Note: the PDK is modified. The flow below ran on IHP SG13G2 with a modified .lib file, in which the cells' delays, pin capacitances and power were randomly rescaled. The results are therefore not those of the original IHP SG13G2. The other PDK files (.lef, .gds, wire RC) are unchanged.

`src/rtl/rv32i_types.sv`:
```
// Shared line/burst types for the cache memory side and the burst adaptor state encoding.
package rv32i_types;

    localparam int s_offset  = 5;
    localparam int s_burst   = 64;
    localparam int s_line    = 8 * (2 ** s_offset);
    localparam int num_beats = s_line / s_burst;
    localparam int beat_w    = $clog2(num_beats);

    typedef logic [s_line-1:0]               llc_cacheline;
    typedef logic [s_burst-1:0]              burst_word;
    typedef logic [beat_w-1:0]               beat_idx_t;
    typedef burst_word [num_beats-1:0]       line_beats_t;

    typedef enum logic [1:0] {
        IDLE,
        RD_BURST,
        WR_BURST,
        DONE
    } cba_state_t;

    localparam beat_idx_t   last_beat = beat_idx_t'(num_beats - 1);
    localparam logic [31:0] line_mask = ~32'(2 ** s_offset - 1);

    // Beat k of a line occupies bits [k*s_burst +: s_burst].
    function automatic burst_word get_beat(input llc_cacheline line, input beat_idx_t idx);
        line_beats_t beats;
        beats = line_beats_t'(line);
        return beats[idx];
    endfunction

endpackage

```
`src/rtl/cacheline_burst_adaptor.sv`:
```
// Serialises one cache line request into a fixed-length burst toward memory and
// reassembles read beats back into a line, pulsing line_resp_o once per line.
module cacheline_burst_adaptor
    import rv32i_types::*;
(
    input  logic                clk,
    input  logic                rst,
    input  logic                line_read_i,
    input  logic                line_write_i,
    input  logic [31:0]         line_address_i,
    input  llc_cacheline        line_wdata_i,
    output llc_cacheline        line_rdata_o,
    output logic                line_resp_o,
    output logic [31:0]         burst_address_o,
    output logic                burst_read_o,
    output logic                burst_write_o,
    output burst_word           burst_wdata_o,
    input  burst_word           burst_rdata_i,
    input  logic                burst_resp_i
);

    // state    | meaning
    // IDLE     | sampling line_read_i / line_write_i (read wins)
    // RD_BURST | burst_read_o high, capturing one beat per burst_resp_i
    // WR_BURST | burst_write_o high, presenting buffered beat k
    // DONE     | line_resp_o pulse, counter cleared, requests ignored

    cba_state_t   state;
    beat_idx_t    beat_cnt;
    beat_idx_t    beat_next;
    llc_cacheline wdata_buf;
    line_beats_t  rdata_beats;

    assign beat_next    = beat_cnt + 1'b1;
    assign line_rdata_o = llc_cacheline'(rdata_beats);

    always_ff @(posedge clk or posedge rst) begin
        if (rst) begin
            state           <= IDLE;
            beat_cnt        <= '0;
            wdata_buf       <= '0;
            rdata_beats     <= '0;
            line_resp_o     <= 1'b0;
            burst_address_o <= '0;
            burst_read_o    <= 1'b0;
            burst_write_o   <= 1'b0;
            burst_wdata_o   <= '0;
        end else begin
            line_resp_o <= 1'b0;
            case (state)
                IDLE: begin
                    if (line_read_i) begin
                        state           <= RD_BURST;
                        burst_read_o    <= 1'b1;
                        burst_address_o <= line_address_i & line_mask;
                    end else if (line_write_i) begin
                        state           <= WR_BURST;
                        burst_write_o   <= 1'b1;
                        burst_address_o <= line_address_i & line_mask;
                        wdata_buf       <= line_wdata_i;
                        burst_wdata_o   <= get_beat(line_wdata_i, '0);
                    end
                end
                RD_BURST: begin
                    if (burst_resp_i) begin
                        rdata_beats[beat_cnt] <= burst_rdata_i;
                        beat_cnt              <= beat_next;
                        if (beat_cnt == last_beat) begin
                            state           <= DONE;
                            burst_read_o    <= 1'b0;
                            burst_address_o <= '0;
                            line_resp_o     <= 1'b1;
                        end
                    end
                end
                WR_BURST: begin
                    if (burst_resp_i) begin
                        beat_cnt      <= beat_next;
                        burst_wdata_o <= get_beat(wdata_buf, beat_next);
                        if (beat_cnt == last_beat) begin
                            state           <= DONE;
                            burst_write_o   <= 1'b0;
                            burst_address_o <= '0;
                            line_resp_o     <= 1'b1;
                        end
                    end
                end
                DONE: begin
                    state    <= IDLE;
                    beat_cnt <= '0;
                end
                default: state <= IDLE;
            endcase
        end
    end

endmodule

```
`config.mk`:
```
export PLATFORM = ihp-sg13g2
export DESIGN_NAME = cacheline_burst_adaptor
export DESIGN_NICKNAME = d
export VERILOG_FILES = /design/src/rtl/rv32i_types.sv /design/src/rtl/cacheline_burst_adaptor.sv
export SDC_FILE = /design/constraint.sdc
export NUM_CORES = 1
export LEC_CHECK = 0
export BUFFER_PORTS_ARGS = -buffer_cell sg13g2_buf_2
export CORE_MARGIN = 22
export CORE_UTILIZATION = 35
export DETAILED_ROUTE_END_ITERATION = 8
export LIB_FILES = /design/modified/sg13g2_stdcell_typ_1p20V_25C.lib
export SKIP_CTS_REPAIR_TIMING = 1
export SLEW_MARGIN = 20
export SYNTH_ARGS = -nofsm -noshare
export SYNTH_HDL_FRONTEND = slang
export SYNTH_SLANG_ARGS = --single-unit
```
`constraint.sdc`:
```
create_clock -name clk -period 46.2 [get_ports clk]
set_input_delay 9.24 -clock clk [delete_from_list [all_inputs] [get_ports clk]]
set_output_delay 9.24 -clock clk [all_outputs]
set_load 0.05 [all_outputs]
```
`ihp-sg13g2_excerpts/config.mk`:
```
# Some lines of ihp-sg13g2/config.mk
# The design's config.mk overrides what is set with ?=.
export DONT_USE_CELLS += \
sg13g2_lgcp_1 \
sg13g2_sighold \
sg13g2_slgcp_1 \
sg13g2_dfrbp_2
export CORE_MARGIN ?= 17.5
export PLACE_DENSITY ?= 0.65
export MIN_ROUTING_LAYER    ?= Metal2
export MAX_ROUTING_LAYER    ?= Metal5
```
`ihp-sg13g2_excerpts/tech.lef`:
```
# Some lines of ihp-sg13g2/lef/sg13g2_tech.lef
LAYER Metal2
  TYPE ROUTING ;
  DIRECTION VERTICAL ;
  PITCH 0.48 ;
  WIDTH 0.20 ;
END Metal2
LAYER Metal3
  TYPE ROUTING ;
  DIRECTION HORIZONTAL ;
  PITCH 0.42 ;
  WIDTH 0.20 ;
END Metal3
LAYER Metal4
  TYPE ROUTING ;
  DIRECTION VERTICAL ;
  PITCH 0.48 ;
  WIDTH 0.20 ;
END Metal4
LAYER Metal5
  TYPE ROUTING ;
  DIRECTION HORIZONTAL ;
  PITCH 0.42 ;
  WIDTH 0.20 ;
END Metal5
# Some lines of ihp-sg13g2/lef/sg13g2_stdcell.lef
SITE CoreSite
  CLASS CORE ;
  SIZE 0.48 BY 3.78 ;
END CoreSite
```
`ihp-sg13g2_excerpts/setRC.tcl`:
```
# Some lines of ihp-sg13g2/setRC.tcl
# kohm/um and pF/um, for estimates until the routed wires are extracted.
set_layer_rc -layer Metal2 -resistance 2.53519E-03 -capacitance 1.69121E-04
set_layer_rc -layer Metal3 -resistance 1.54329E-03 -capacitance 1.82832E-04
set_layer_rc -layer Metal4 -resistance 6.31424E-04 -capacitance 1.66454E-04
set_layer_rc -layer Metal5 -resistance 6.84051E-04 -capacitance 8.57431E-05
set_wire_rc -signal -resistance 2.07259E-03 -capacitance 1.73072E-04
set_wire_rc -clock -resistance 2.48603E-03 -capacitance 1.44812E-04
```
`ihp-sg13g2_excerpts/modified/cells.lib`:
```
/* modified .lib (not the original values) */
/* Excerpt of the modified library that the flow read. Cells: for some kinds of gate, the type with
   the most total area after synthesis of run 1. Some cells of the worst setup path after synthesis
   of run 1 are included. Delay tables are given for some arcs of that path, cut to the rows and
   columns near its slews and loads. Where several tables fit an arc's edges, the slowest sets its
   delay; tables that set no delay on this path are left out. The other tables are samples, cut to
   their first index points. Everything else is left out. */
/* /design/modified/sg13g2_stdcell_typ_1p20V_25C.lib (modified) */
library (sg13g2_stdcell_typ_1p20V_25C) {
  delay_model : table_lookup;
  capacitive_load_unit (1,pf);
  leakage_power_unit : "1pW";
  time_unit : "1ns";
  voltage_unit : "1V";
  input_threshold_pct_fall : 50;
  input_threshold_pct_rise : 50;
  nom_voltage : 1.2;
  output_threshold_pct_fall : 50;
  output_threshold_pct_rise : 50;
  slew_lower_threshold_pct_fall : 20;
  slew_lower_threshold_pct_rise : 20;
  slew_upper_threshold_pct_fall : 80;
  slew_upper_threshold_pct_rise : 80;
  power_lut_template (POWER_7x7ds1) {
    variable_1 : input_transition_time;
    variable_2 : total_output_net_capacitance;
  }
  lu_table_template (TIMING_DELAY_7x7ds1) {
    variable_1 : input_net_transition;
    variable_2 : total_output_net_capacitance;
  }
  power_lut_template (passive_POWER_7x1ds1) {
    variable_1 : input_transition_time;
  }
  cell (sg13g2_a221oi_1) {
    area : 14.5152;
    pin (Y) {
      direction : "output";
      function : "!((A1*A2)+(B1*B2)+C1)";
      timing () {
        related_pin : "A2";
        timing_sense : negative_unate;
        timing_type : combinational;
        when : "(A1 * B1 * !B2 * !C1)";
        cell_rise (TIMING_DELAY_7x7ds1) {
          index_1 ("0.0186, 0.0966, 0.174");
          index_2 ("0.001, 0.0234");
          values ( \
            "0.148276, 0.397849", \
            "0.18611, 0.437254", \
            "0.211812, 0.466527" \
          );
        }
      }
    }
    pin (A1) {
      direction : "input";
      capacitance : 0.00358953;
    }
    pin (A2) {
      direction : "input";
      capacitance : 0.00363299;
    }
    pin (B1) {
      direction : "input";
      capacitance : 0.00353868;
    }
    pin (B2) {
      direction : "input";
      capacitance : 0.00365491;
    }
    pin (C1) {
      direction : "input";
      capacitance : 0.00345564;
    }
  }
  cell (sg13g2_a22oi_1) {
    area : 10.8486;
    cell_leakage_power : 166.638;
    pin (Y) {
      direction : "output";
      function : "!((A1*A2)+(B1*B2))";
    }
    pin (A1) {
      direction : "input";
      capacitance : 0.00375537;
    }
    pin (A2) {
      direction : "input";
      capacitance : 0.00374578;
    }
    pin (B1) {
      direction : "input";
      capacitance : 0.00367582;
    }
    pin (B2) {
      direction : "input";
      capacitance : 0.00364862;
    }
  }
  cell (sg13g2_and2_1) {
    area : 9.072;
    cell_leakage_power : 132.106;
    pin (X) {
      direction : "output";
      function : "(A*B)";
      timing () {
        related_pin : "A";
        timing_sense : positive_unate;
        timing_type : combinational;
        cell_rise (TIMING_DELAY_7x7ds1) {
          index_1 ("0.0186, 0.0966, 0.174");
          index_2 ("0.001, 0.0234");
          values ( \
            "0.103424, 0.210728", \
            "0.15364, 0.262462", \
            "0.186593, 0.296704" \
          );
        }
      }
    }
    pin (A) {
      direction : "input";
      capacitance : 0.00310192;
    }
    pin (B) {
      direction : "input";
      capacitance : 0.00309407;
    }
  }
  cell (sg13g2_buf_16) {
    area : 45.36;
    pin (X) {
      direction : "output";
      function : "A";
      timing () {
        related_pin : "A";
        timing_sense : positive_unate;
        timing_type : combinational;
        cell_rise (TIMING_DELAY_7x7ds1) {
          index_1 ("0.0186, 0.0966");
          index_2 ("0.001, 0.3744");
          values ( \
            "0.062686, 0.145535", \
            "0.104843, 0.189029" \
          );
        }
      }
    }
    pin (A) {
      direction : "input";
      capacitance : 0.0173909;
    }
  }
  cell (sg13g2_buf_8) {
    area : 23.5872;
    cell_leakage_power : 568.006;
    pin (X) {
      direction : "output";
      function : "A";
      internal_power () {
        related_pin : "A";
        rise_power (POWER_7x7ds1) {
          index_1 ("0.0186, 0.0966, 0.174");
          index_2 ("0.001, 0.1872");
          values ( \
            "0.0225127, 0.0250874", \
            "0.0220692, 0.0238508", \
            "0.0223463, 0.0234779" \
          );
        }
      }
    }
    pin (A) {
      direction : "input";
      capacitance : 0.0087371;
    }
  }
  cell (sg13g2_dfrbpq_1) {
    area : 48.9888;
    cell_leakage_power : 607.514;
    pin (Q) {
      direction : "output";
      function : "IQ";
      timing () {
        related_pin : "CLK";
        timing_sense : non_unate;
        timing_type : rising_edge;
        cell_rise (TIMING_DELAY_7x7ds1) {
          index_1 ("0.0186, 0.0966, 0.174");
          index_2 ("0.001, 0.0234");
          values ( \
            "0.19539, 0.276945", \
            "0.242354, 0.324627", \
            "0.27444, 0.356563" \
          );
        }
      }
    }
    pin (CLK) {
      direction : "input";
      capacitance : 0.00310204;
      internal_power () {
        rise_power (passive_POWER_7x1ds1) {
          index_1 ("0.0186, 0.0966");
          values ( \
            "0.0107154, 0.0103407" \
          );
        }
      }
    }
    pin (D) {
      direction : "input";
      capacitance : 0.00158997;
    }
    pin (RESET_B) {
      direction : "input";
      capacitance : 0.00569706;
    }
    ff (IQ,IQN) {
      clear : "RESET_B'";
      clocked_on : "CLK";
      next_state : "D";
    }
  }
  cell (sg13g2_inv_1) {
    area : 5.4432;
    cell_leakage_power : 40.322;
    pin (Y) {
      direction : "output";
      function : "!(A)";
      timing () {
        related_pin : "A";
        timing_sense : negative_unate;
        timing_type : combinational;
        cell_rise (TIMING_DELAY_7x7ds1) {
          index_1 ("0.0186, 0.0966");
          index_2 ("0.001, 0.0234");
          values ( \
            "0.031464, 0.129892", \
            "0.0609451, 0.19489" \
          );
        }
      }
    }
    pin (A) {
      direction : "input";
      capacitance : 0.00295347;
    }
  }
  cell (sg13g2_mux2_1) {
    area : 18.144;
    cell_leakage_power : 280.826;
    pin (X) {
      direction : "output";
      function : "(!S*A0)+(S*A1)";
      timing () {
        related_pin : "A0";
        timing_sense : positive_unate;
        timing_type : combinational;
        cell_rise (TIMING_DELAY_7x7ds1) {
          index_1 ("0.0186, 0.0966");
          index_2 ("0.001, 0.0234, 0.039");
          values ( \
            "0.104979, 0.198819, 0.257803", \
            "0.152169, 0.246451, 0.305563" \
          );
        }
      }
      internal_power () {
        related_pin : "S";
        rise_power (POWER_7x7ds1) {
          index_1 ("0.0186, 0.0966");
          index_2 ("0.001, 0.0234");
          values ( \
            "0.00662604, 0.00690388", \
            "0.00655936, 0.00682311" \
          );
        }
      }
    }
    pin (A0) {
      direction : "input";
      capacitance : 0.00266933;
    }
    pin (A1) {
      direction : "input";
      capacitance : 0.00276923;
    }
    pin (S) {
      direction : "input";
      capacitance : 0.0048483;
    }
  }
  cell (sg13g2_nand2_1) {
    area : 7.2576;
    cell_leakage_power : 83.683;
    pin (Y) {
      direction : "output";
      function : "!(A*B)";
    }
    pin (A) {
      direction : "input";
      capacitance : 0.0034054;
    }
    pin (B) {
      direction : "input";
      capacitance : 0.00351418;
    }
  }
  cell (sg13g2_nand3_1) {
    area : 9.072;
    pin (Y) {
      direction : "output";
      function : "!(A*B*C)";
      timing () {
        related_pin : "B";
        timing_sense : negative_unate;
        timing_type : combinational;
        cell_fall (TIMING_DELAY_7x7ds1) {
          index_1 ("0.0186, 0.0966, 0.174");
          index_2 ("0.001, 0.0234");
          values ( \
            "0.0437181, 0.154687", \
            "0.0650267, 0.182913", \
            "0.0790783, 0.208781" \
          );
        }
      }
    }
    pin (A) {
      direction : "input";
      capacitance : 0.00339813;
    }
    pin (B) {
      direction : "input";
      capacitance : 0.0035512;
    }
    pin (C) {
      direction : "input";
      capacitance : 0.00351542;
    }
  }
  cell (sg13g2_nor2b_2) {
    area : 12.7008;
    cell_leakage_power : 170.844;
    pin (Y) {
      direction : "output";
      function : "!(A+!B_N)";
      timing () {
        related_pin : "A";
        timing_sense : negative_unate;
        timing_type : combinational;
        cell_fall (TIMING_DELAY_7x7ds1) {
          index_1 ("0.0186, 0.0966, 0.174");
          index_2 ("0.001, 0.0468");
          values ( \
            "0.0192501, 0.0731634", \
            "0.0377237, 0.117516", \
            "0.0474444, 0.150869" \
          );
        }
      }
    }
    pin (A) {
      direction : "input";
      capacitance : 0.00578508;
    }
    pin (B_N) {
      direction : "input";
      capacitance : 0.00273408;
    }
  }
  cell (sg13g2_o21ai_1) {
    area : 9.072;
    cell_leakage_power : 134.238;
    pin (Y) {
      direction : "output";
      function : "!((A1+A2)*B1)";
      timing () {
        related_pin : "A1";
        timing_sense : negative_unate;
        timing_type : combinational;
        cell_rise (TIMING_DELAY_7x7ds1) {
          index_1 ("0.0186, 0.0966");
          index_2 ("0.001, 0.0234, 0.039");
          values ( \
            "0.0895676, 0.29966, 0.443519", \
            "0.127767, 0.343083, 0.48732" \
          );
        }
      }
    }
    pin (A1) {
      direction : "input";
      capacitance : 0.00333783;
    }
    pin (A2) {
      direction : "input";
      capacitance : 0.00330719;
    }
    pin (B1) {
      direction : "input";
      capacitance : 0.00317753;
    }
  }
  cell (sg13g2_tielo) {
    area : 7.2576;
    cell_leakage_power : 37.0227;
    pin (L_LO) {
      direction : "output";
      function : "0";
    }
  }
  cell (sg13g2_xnor2_1) {
    area : 14.5152;
    cell_leakage_power : 194.767;
    pin (Y) {
      direction : "output";
      function : "!(A^B)";
      timing () {
        related_pin : "A";
        timing_sense : non_unate;
        timing_type : combinational;
        cell_rise (TIMING_DELAY_7x7ds1) {
          index_1 ("0.0186, 0.0966, 0.174");
          index_2 ("0.001, 0.0234, 0.039");
          values ( \
            "0.0571159, 0.195736, 0.290164", \
            "0.0860347, 0.229512, 0.324323", \
            "0.104, 0.258685, 0.354315" \
          );
        }
      }
    }
    pin (A) {
      direction : "input";
      capacitance : 0.00624019;
    }
    pin (B) {
      direction : "input";
      capacitance : 0.00564802;
    }
  }
}
```
(results with the modified .lib)
Use of the excerpt's cells after synthesis of run 1

Instances and area:

| library cell                  | number | area of all instances (um^2) |
|---|---|---|
| dfrbpq_1                      | 610    | 29883.2 |
| mux2_1                        | 511    | 9271.6 |
| buf_8                         | 41     | 967.1 |
| a22oi_1                       | 65     | 705.2 |
| nand2_1                       | 73     | 529.8 |
| inv_1                         | 67     | 364.7 |
| nor2b_2                       | 20     | 254.0 |
| buf_16                        | 4      | 181.4 |
| o21ai_1                       | 5      | 45.4 |
| and2_1                        | 2      | 18.1 |
| nand3_1                       | 2      | 18.1 |
| a221oi_1                      | 1      | 14.5 |
| xnor2_1                       | 1      | 14.5 |
| tielo                         | 1      | 7.3 |
| types not in the excerpt (14) | 259    | 4683.0 |
| total                         | 1662   | 46957.8 |

Slew, load and delay along the worst setup path after synthesis of run 1

No wires, ideal clock.

Path kind: input port to flip-flop
Arrival at the input port: 9.2400 ns

Arc by arc:

| library cell | arc     | transitions  | slew at the input (ns) | load capacitance (pF) | cell delay (ns) | arrival at the output (ns) |
|---|---|---|---|---|---|---|
| buf_8        | A to X  | rise to rise | 0.0000                 | 0.0165                | 0.0592          | 9.2992 |
| nand3_1      | B to Y  | rise to fall | 0.0234                 | 0.0099                | 0.0891          | 9.3883 |
| a221oi_1     | A2 to Y | fall to rise | 0.0864                 | 0.0089                | 0.2695          | 9.6578 |
| buf_8        | A to X  | rise to rise | 0.2246                 | 0.0568                | 0.1714          | 9.8292 |
| buf_16       | A to X  | rise to rise | 0.0554                 | 0.0594                | 0.0956          | 9.9249 |
| nor2b_2      | A to Y  | rise to fall | 0.0338                 | 0.0031                | 0.0256          | 9.9504 |
| a21o_1       | B1 to X | fall to fall | 0.0278                 | 0.0016                | 0.1196          | 10.0701 |

Arrival time: 10.0701 ns
Data required time: 46.0484 ns
Slack: 35.9783 ns

(results with the modified .lib)
==> run metrics, run 1 <==
# IOs=712; Syn. warnings=1; drt pass-1 iters=5; routed vias=16299; Distinct cells, synth=28; r2r setup slk=42490 ps; critical path endpoint category=flop; Reg2Reg Launch Point=state[1]; Max Freq=0.0819 GHz; period utilisation layout=26.4%; Post-Layout Cell Count=2592; Synth area leaders=dfrbpq_1, mux2_1, mux4_1; Synth Cell Area=47000 um^2; Critical path origin=line_write_i; wl on Metal2=55.2 mm; relative slew slack=72.8%; DR WL Metal3=57.0 mm; Worst VDD drop=439 uV; status=finished with violations; Final Skew=40.4 ps; Die H=410 um; total power=2.12 mW; Critical Path End=wdata_buf[243]; Arr. time, crit path=12420 ps; worst skew pair latency=410 ps; most frequent cells in the layout=buf_2, dfrbpq_1, mux2_1, buf_1, buf_16; Tap Count=0; Iter 0 DRT Violations=600; drc violations=0; failing checks=max-fanout violations; # rows=96; Slew @ Worst Pin=682 ps; CTS tree=done; first-pass GRT wire length=159 mm; Setup TNS Final=0 ps; pin count of the biggest net entering global routing=17; Worst R2R End=wdata_buf[243]; Filler Cell Count=7416; initial antenna violation count=1; Gate Count Post-Synth=1662; Final Hold Fails=0; Overflow after GRT=0; clock tree buffer depth=3; LEAKAGE=3640 nW; number of global-route vias before repair=18215; Avg Cell Area, Syn=28.3 um^2; die area=168000 um^2; Setup crit start kind=input pin; R2R depth=13; crit path kind=input pin to flop; commonest non-fill, non-tap cell in the layout=buf_2; largest area contributor in the netlist=dfrbpq_1; core area=133000 um^2; Post-DRT Antenna Nets=0; vias per cell=6.29; clk slew on worst S/H paths=30 ps; total wire length=113 mm; layout cell share with drive strength beyond 1=32.9%; Sink Count=610; max cap viols=0; routed len/inst=43.8 um; root buffer cell=buf_16; depth of the CTS H-tree=4; footprint of the multi-input gates=14700 um^2; RSZ-0062 raised after global routing=false; top-area cell type share of the netlist area=63.6%; Port Buffers=701; #FFs+latches synth=610; sequential fraction of the synthesis area=63.6%; Routed Metal4 length=1.19 mm; diode count=0; cell count after placement=2493; Die Width=410 um; power density cells=36.8 nW/um^2; CTS buffer count=94; worst min path class=flop to flop; HPWL Detailed=92.6 mm; Routability Congestion=0.606; pins over their fanout limit=1; Slew Limit Fails=0; Final min period=12210 ps; Final #Nets=2946; Register Area=29900 um^2; Area Growth Syn to Fin=22.5%; Initial Util=35.4%; GRT Overall Usage=8.45%; critical path data required time=46410 ps; Setup violations, final=0; Max FO, Critical Path=8; worst hold margin=358 ps
==> logic make-up (layout without fill, tap and decap cells) <==
logic type             count (synthesis)  in the layout  synth area share (%)
flip-flops                           610            610                  63.6
XOR/XNOR                               2              2                0.0618
AO/OA/AOI/OAI                        163            163                  3.96
AND/OR/NAND/NOR                      124            124                  2.24
multiplexers                         575            575                  24.9
other                                  1              5                0.0155
buffers and inverters                187           1113                  5.14
==> worst max-delay path: stages <==
cell and delay [ps]:
buf_2 70, nor2b_1 90, nand2_1 70, buf_1 260, buf_1 290, buf_1 270, buf_1 270, buf_1 250
buf_1 260, buf_1 240, buf_1 270, buf_1 250, buf_1 280, mux2_1 290
==> layout make-up <==
| type | instances | area share [%] |
|---|---|---|
| Sequential cell | 610 | 51.9 |
| Multi-Input combinational cell | 864 | 25.5 |
| Timing Repair Buffer | 946 | 14.1 |
| Clock buffer | 98 | 7.73 |
| Inverter | 68 | 0.646 |
| Tie cell | 5 | 0.0631 |
| Clock inverter | 1 | 0.00946 |
==> report_power, final <==
group          switching (mW)  internal, mW
sequential             0.0965          1.03
clock                   0.167         0.188
combinational           0.429         0.206
total                   0.693          1.42
==> worst min-delay path by stage <==
stage,from,end,slack [ps],depth (start not counted)
final,wdata_buf[45],wdata_buf[45],360,2
after global routing,wdata_buf[45],wdata_buf[45],380,2
after CTS,wdata_buf[45],wdata_buf[45],360,2
after detailed placement,wdata_buf[45],wdata_buf[45],360,2
after global placement,wdata_buf[45],wdata_buf[45],350,2
after floorplan,wdata_buf[45],wdata_buf[45],320,2
==> registers in the layout, indices dropped and copies added (netlist names) <==
register	count
beat_cnt	2
burst_address_o	27
burst_read_o	1
burst_wdata_o	64
burst_write_o	1
line_rdata_o	256
line_resp_o	1
state	2
wdata_buf	256
==> cell usage after synthesis <==
| cell type | instances |
|---|---|
| mux4_1 | 64 |
| and2_1 | 2 |
| buf_8 | 41 |
| a221oi_1 | 1 |
| nor2_2 | 2 |
| inv_1 | 67 |
| o21ai_1 | 5 |
| inv_2 | 1 |
| dfrbpq_1 | 610 |
| buf_1 | 7 |
| a22oi_1 | 65 |
| a21o_1 | 27 |
| a21oi_2 | 30 |
| xnor2_1 | 1 |
| nor2b_1 | 12 |
| nor2b_2 | 20 |
| xor2_1 | 1 |
| a21oi_1 | 35 |
| tielo | 1 |
| nor2_1 | 8 |
| nand3_1 | 2 |
| buf_2 | 24 |
| mux2_1 | 511 |
| nand2b_1 | 2 |
| nand2_1 | 73 |
| nor3_1 | 3 |
| buf_4 | 43 |
| buf_16 | 4 |
==> stage by stage <==
| stage | util [%] | setup WS [ps] | cell area [um^2] |
|---|---|---|---|
| after floorplan | - | 18500 | 47000 |
| after global placement | 40.0 | 33620 | 53100 |
| after detailed placement | 40.0 | 33570 | 53100 |
| after CTS | 43.3 | 34010 | 57500 |
| after global routing | 43.3 | 33790 | 57500 |
| final | 43.3 | 33990 | 57500 |
==> routing by layer <==
layer   up-vias  GRT usage [%]  part of all wire [%]
Metal5        -              0                 0.016
Metal4        4         0.0678                   1.0
Metal3      161           15.2                    50
Metal2     7782           18.8                    49
Metal1     8352              -                     -
No activity file was read; power rests on OpenSTA's default activity.
==> inputs of run 2 (changes only) <==
--- a/config.mk
+++ b/config.mk
@@ -5,6 +5,7 @@
 export SDC_FILE = /design/constraint.sdc
 export NUM_CORES = 1
 export LEC_CHECK = 0
+export ABC_AREA = 1
 export BUFFER_PORTS_ARGS = -buffer_cell sg13g2_buf_2
 export CORE_MARGIN = 22
 export CORE_UTILIZATION = 35
==> constraint.sdc (replaced) <==
create_clock -name clk -period 10.15 [get_ports clk]
set_input_delay 2.03 -clock clk [delete_from_list [all_inputs] [get_ports clk]]
set_output_delay 2.03 -clock clk [all_outputs]
set_load 0.05 [all_outputs]
(results with the modified .lib)
==> run 2 against run 1 <==
Die area rose by 7.7%. The run still ends with max-fanout violations unresolved. Non-clock buffer count rose by 111. Clock power grew to 4.6 times the previous value. Clock skew down 18 ps. Utilization is 1.1 points lower. Synthesized area up 8.6%. Design area up 6.0%. First-iteration DRC count grew 86%. Combinational power rose to 4.4 times the previous value. Register-to-register slack worse by 35000 ps. Sequential cell count unchanged.
==> run metrics, run 2 <==
status=finished with violations (unchanged); failing checks=max-fanout violations (unchanged); #FFs+latches synth=610 (unchanged); fin area=61000 um^2 (was 57500 um^2); Slew @ Worst Pin=540 ps (was 682 ps); Initial Util=35.4% (about the same); hold path depth=2 (unchanged); dominant register cell in the synthesized netlist=dfrbpq_1 (unchanged); number of global-route vias before repair=23733 (was 18215); CTS buffer count=94 (unchanged); Die Width=426 um (was 410 um); depth of the CTS H-tree=4 (unchanged); layout cell share with drive strength beyond 1=19.8% (was 32.9%); LEAKAGE=3860 nW (was 3640 nW); Slew Limit Fails=0 (unchanged); CTS tree=done (unchanged); pins over their fanout limit=1 (unchanged); Filler Cell Count=8840 (was 7416); sequential fraction of the synthesis area=58.6% (was 63.6%); Tap Count=0 (unchanged); Final Skew=22.3 ps (was 40.4 ps); Post-DRT Antenna Nets=0 (unchanged); Final #Nets=4442 (was 2946); power density cells=153 nW/um^2 (was 36.8 nW/um^2); Final Hold Fails=0 (unchanged); crit path kind=input pin to async pin (was input pin to flop); Setup crit start kind=input pin (unchanged); Slowest cell on crit path=buf_1 (unchanged); critical path data required time=10310 ps (was 46410 ps); # rows=100 (was 96); routed vias=23042 (was 16299); Arr. time, crit path=4460 ps (was 12420 ps); Distinct cells, synth=23 (was 28); critical path endpoint category=async pin (was flop); DR WL Metal3=65.3 mm (was 57.0 mm); clock tree buffer depth=3 (unchanged); routed len/inst=32.7 um (was 43.8 um); GRT Overall Usage=9.29% (was 8.45%); Synth area leaders=dfrbpq_1, nand2_1, o21ai_1 (was dfrbpq_1, mux2_1, mux4_1); Worst path max stage delay=330 ps (was 290 ps); clk slew on worst S/H paths=30 ps (about the same); wl on Metal2=65.8 mm (was 55.2 mm); Sink Count=610 (unchanged); period utilisation layout=42.3%; Max Freq=0.233 GHz; synth cell count leaders=nand2_1, dfrbpq_1, o21ai_1, nor2_1, inv_1 (was dfrbpq_1, mux2_1, nand2_1, inv_1, a22oi_1); Final min period=4290 ps; Setup TNS Final=0 ps (unchanged); critical path's most frequent cell=buf_1 (unchanged); Iter 0 DRT Violations=1114 (was 600); diode count=0 (unchanged); Port Buffers=701 (unchanged); vias per cell=5.64 (was 6.29); top-area cell type share of the netlist area=58.6% (was 63.6%); # IOs=712 (unchanged); largest area contributor in the netlist=dfrbpq_1 (unchanged); RSZ-0062 raised after global routing=false (unchanged); worst-path cell chain=buf_2, inv_4, buf_1, buf_1, buf_1, buf_1, buf_1, buf_1, buf_1, buf_1 (was buf_2, nor2b_1, nand2_1, buf_1, buf_1, buf_1, buf_1, buf_1, buf_1, buf_1, buf_1, buf_1, buf_1, mux2_1); Setup violations, final=0 (unchanged); Syn. warnings=1 (unchanged); Area Growth Syn to Fin=19.6% (was 22.5%); Cell Area, Placed=56500 um^2 (was 53100 um^2); HPWL Detailed=109 mm (was 92.6 mm); Gate Count Post-Synth=3129 (was 1662); Register Area=29900 um^2 (unchanged); R2R depth=11 (was 13); Max FO, Critical Path=8 (unchanged); worst path bufs/invs=10 (was 11); core area=144000 um^2 (was 133000 um^2); initial antenna violation count=0 (was 1); relative slew slack=78.5% (was 72.8%); pin count of the biggest net entering global routing=17 (unchanged); commonest non-fill, non-tap cell in the layout=nand2_1 (was buf_2); worst skew pair latency=400 ps (was 410 ps); root buffer cell=buf_16 (unchanged); most frequent cell after synthesis=nand2_1 (was dfrbpq_1); drc violations=0 (unchanged); Avg Cell Area, Syn=16.3 um^2 (was 28.3 um^2); Routed Metal4 length=2.24 mm (was 1.19 mm); worst min path class=flop to flop (unchanged); Worst VDD drop=3400 uV (was 439 uV); fin util=42.3% (was 43.3%); first-pass GRT wire length=190 mm (was 159 mm); CP delay by family, top=buffers and inverters (unchanged); Die H=426 um (was 410 um); footprint of the multi-input gates=15800 um^2 (was 14700 um^2); die area=181000 um^2 (was 168000 um^2); Synth Cell Area=51000 um^2 (was 47000 um^2); Routability Congestion=0.639 (was 0.606); max cap viols=0 (unchanged); CP Depth=10 (was 14); drt pass-1 iters=6 (was 5); total wire length=134 mm (was 113 mm); Overflow after GRT=0 (unchanged); most frequent cells in the layout=nand2_1, buf_2, dfrbpq_1, o21ai_1, buf_1 (was buf_2, dfrbpq_1, mux2_1, buf_1, buf_16)
[run 2: cell count changes after synthesis, sizes merged, moves of 82 or more]
cell,change
buf,+82
inv,+264
mux2,-511
nand2,+858
nor2,+340
o21ai,+423
[run 2: cell families (layout without fill, tap and decap cells)]
kind of cell,Yosys count,after routing,share of synthesized area [%]
AND/OR/NAND/NOR,1471,1471,21.9
AO/OA/AOI/OAI,514,514,9.14
buffers and inverters,533,1487,10.3
other,1,5,0.0142
flip-flops,610,610,58.6
[run 2: power breakdown]
part / switching, mW / internal, mW
Sequential: 0.346 / 4.51
Combinational: 2.23 / 0.594
Clock: 0.769 / 0.855
Total: 3.34 / 5.96
[run 2: path summary, 6_finish.rpt]
| path | to | start | slack [ps] |
|---|---|---|---|
| max | line_rdata_o[113] | rst | 5860 |
| min in group asynchronous | line_rdata_o[5] | rst | 1960 |
| min reg2reg | burst_address_o[18] | burst_address_o[18] | 330 |
| min | burst_address_o[18] | burst_address_o[18] | 330 |
| max in group clk | wdata_buf[225] | line_read_i | 6110 |
| max reg2reg | line_rdata_o[246] | beat_cnt[0] | 7350 |
[run 2: final cells by class]
| class | instances | area share [%] |
|---|---|---|
| sequential | 610 | 49.0 |
| multi-input combinational | 1985 | 26.0 |
| timing repair buffer | 1057 | 14.7 |
| clock buffer | 98 | 7.29 |
| inverter | 332 | 3.02 |
| tie | 5 | 0.0595 |
[run 2: metrics by stage]
stage,hold WS (ps),std cells,setup slack [ps],power (mW)
after floorplan,326,3133,3240,6.89
after global placement,315,3989,5390,7.66
after detailed placement,318,3989,5390,7.71
after CTS,329,4087,5850,9.34
after global routing,339,4087,5690,9.75
final,327,4087,5860,9.31
[run 2: layer usage]
layer	track usage, %	share of wire (%)	up-vias
Metal5	0.0612	0.18	-
Metal1	-	-	12112
Metal4	0.133	1.7	2
Metal3	16.5	49	276
Metal2	20.9	49	10652
[run 2: tightest hold or removal path, delay by kind of cell, from the launching register on]
family | cells | cell delay (ps)
simple gates | 2 | 70
flops | 1 | 220
==> inputs of run 3 (changes only) <==
--- a/config.mk
+++ b/config.mk
@@ -5,7 +5,7 @@
 export SDC_FILE = /design/constraint.sdc
 export NUM_CORES = 1
 export LEC_CHECK = 0
-export ABC_AREA = 1
+export ABC_AREA = 0
 export BUFFER_PORTS_ARGS = -buffer_cell sg13g2_buf_2
 export CORE_MARGIN = 22
 export CORE_UTILIZATION = 35
==> constraint.sdc (replaced) <==
create_clock -name clk -period 4.3 [get_ports clk]
set_input_delay 0.86 -clock clk [delete_from_list [all_inputs] [get_ports clk]]
set_output_delay 0.86 -clock clk [all_outputs]
set_load 0.05 [all_outputs]
(results with the modified .lib)
==> run 3 against run 2 <==
The run still ends with max-fanout violations unresolved. Clock skew fell by 12 ps. Non-clock buffer count fell by 88. Routed wire length fell by 14%. Register-to-register slack got worse by 5500 ps. Setup slack got worse by 4100 ps. Clock-buffer cell count did not move. Largest cell class unchanged. Largest power group unchanged. Highest routed layer unchanged.
==> run metrics, run 3 (synthesis gave the netlist of run 1 again) <==
Iter 0 DRT Violations=746 (was 1114); Slew Limit Fails=0 (unchanged); relative slew slack=56.8% (was 78.5%); clock tree buffer depth=3 (unchanged); most frequent cells in the layout=buf_2, dfrbpq_1, mux2_1, buf_1, buf_16 (was nand2_1, buf_2, dfrbpq_1, o21ai_1, buf_1); Area Growth Syn to Fin=23.1% (was 19.6%); Overflow after GRT=0 (unchanged); total wire length=115 mm (was 134 mm); initial antenna violation count=1 (was 0); diode count=0 (unchanged); critical path data required time=4510 ps (was 10310 ps); Tap Count=0 (unchanged); Setup crit start kind=input pin (unchanged); crit path kind=input pin to flop (was input pin to async pin); # IOs=712 (unchanged); Sink Count=610 (unchanged); power density cells=394 nW/um^2 (was 153 nW/um^2); Max Freq=0.395 GHz; vias per cell=6.24 (was 5.64); pre-CTS setup slack=1120 ps (was 5390 ps); drt pass-1 iters=5 (was 6); layout cell share with drive strength beyond 1=33.5% (was 19.8%); hold path depth=2 (unchanged); Slew @ Worst Pin=1080 ps (was 540 ps); worst hold margin=372 ps (was 327 ps); die area=168000 um^2 (was 181000 um^2); routed vias=16311 (was 23042); pin count of the biggest net entering global routing=17 (unchanged); Filler Cell Count=7380 (was 8840); depth of the CTS H-tree=4 (unchanged); Worst VDD drop=4930 uV (was 3400 uV); failing checks=max-fanout violations (unchanged); routed len/inst=44.1 um (was 32.7 um); Routability Congestion=0.615 (was 0.639); Die Width=410 um (was 426 um); pins over their fanout limit=1 (unchanged); root buffer cell=buf_16 (unchanged); R2R depth=7 (was 11); max cap viols=0 (unchanged); Final Hold Fails=0 (unchanged); critical path endpoint category=flop (was async pin); LEAKAGE=3630 nW (was 3860 nW); drc violations=0 (unchanged); Setup violations, final=0 (unchanged); # rows=96 (was 100); clk slew on worst S/H paths=30 ps (about the same); Final #Nets=2969 (was 4442); Post-DRT Antenna Nets=0 (unchanged); total power=22.7 mW (was 9.31 mW); Final Skew=10.7 ps (was 22.3 ps); Port Buffers=701 (unchanged); number of global-route vias before repair=18305 (was 23733); worst skew pair latency=390 ps (was 400 ps); Arr. time, crit path=2740 ps (was 4460 ps); core area=133000 um^2 (was 144000 um^2); CTS tree=done (unchanged); status=finished with violations (unchanged); GRT Overall Usage=8.60% (was 9.29%); Max FO, Critical Path=8 (unchanged); setup ws final=1770 ps (was 5860 ps); period utilisation layout=58.9%; HPWL Detailed=93.6 mm (was 109 mm); RSZ-0062 raised after global routing=false (unchanged); Setup TNS Final=0 ps (unchanged); CTS buffer count=94 (unchanged); worst min path class=flop to flop (unchanged); first-pass GRT wire length=161 mm (was 190 mm); Final min period=2530 ps; commonest non-fill, non-tap cell in the layout=buf_2 (was nand2_1); Initial Util=35.4% (about the same); Die H=410 um (was 426 um)
run 3: layout make-up:
| type | count | area (um^2) | area share, % |
|---|---|---|---|
| Sequential cell | 610 | 29900 | 51.7 |
| Multi-Input combinational cell | 864 | 14700 | 25.4 |
| Timing Repair Buffer | 969 | 8390 | 14.5 |
| Clock buffer | 98 | 4450 | 7.69 |
| Inverter | 68 | 385 | 0.666 |
| Tie cell | 5 | 36.3 | 0.0628 |
run 3: routing by layer:
layer	track usage, %	vias to the layer above	wire length [um]
Metal1	-	8395	-
Metal5	0	-	14
Metal2	19.4	7769	56800
Metal4	0.0226	2	935
Metal3	15.4	145	57500
run 3: power breakdown:
group	switching (mW)	total, mW	internal (mW)
Combinational	4.66	6.90	2.24
Sequential	1.02	12.0	11.0
Clock	1.78	3.80	2.02
run 3: through the flow:
stage,instance area [um^2],util [%],std cells
floorplan,47000,-,1666
global placement,53400,40.2,2516
detailed placement,53400,40.2,2516
CTS,57800,43.5,2614
global route,57800,43.5,2614
finish,57800,43.5,2614
run 3: worst paths after layout:
kind	end	slack, ps	from
worst max-delay path	burst_wdata_o[24]	1770	burst_resp_i
worst min-delay path	wdata_buf[45]	370	wdata_buf[45]
worst max register to register	burst_wdata_o[24]	1860	state[0]
worst min register to register	wdata_buf[45]	370	wdata_buf[45]
max in group asynchronous	line_rdata_o[170]	2200	rst
min in group asynchronous	line_rdata_o[255]	1010	rst
run 3: critical path: stages:
cell and delay, ps:
buf_2 100, and2_1 130, a22oi_1 820, buf_4 390
buf_1 210, a21oi_1 90, a22oi_1 130
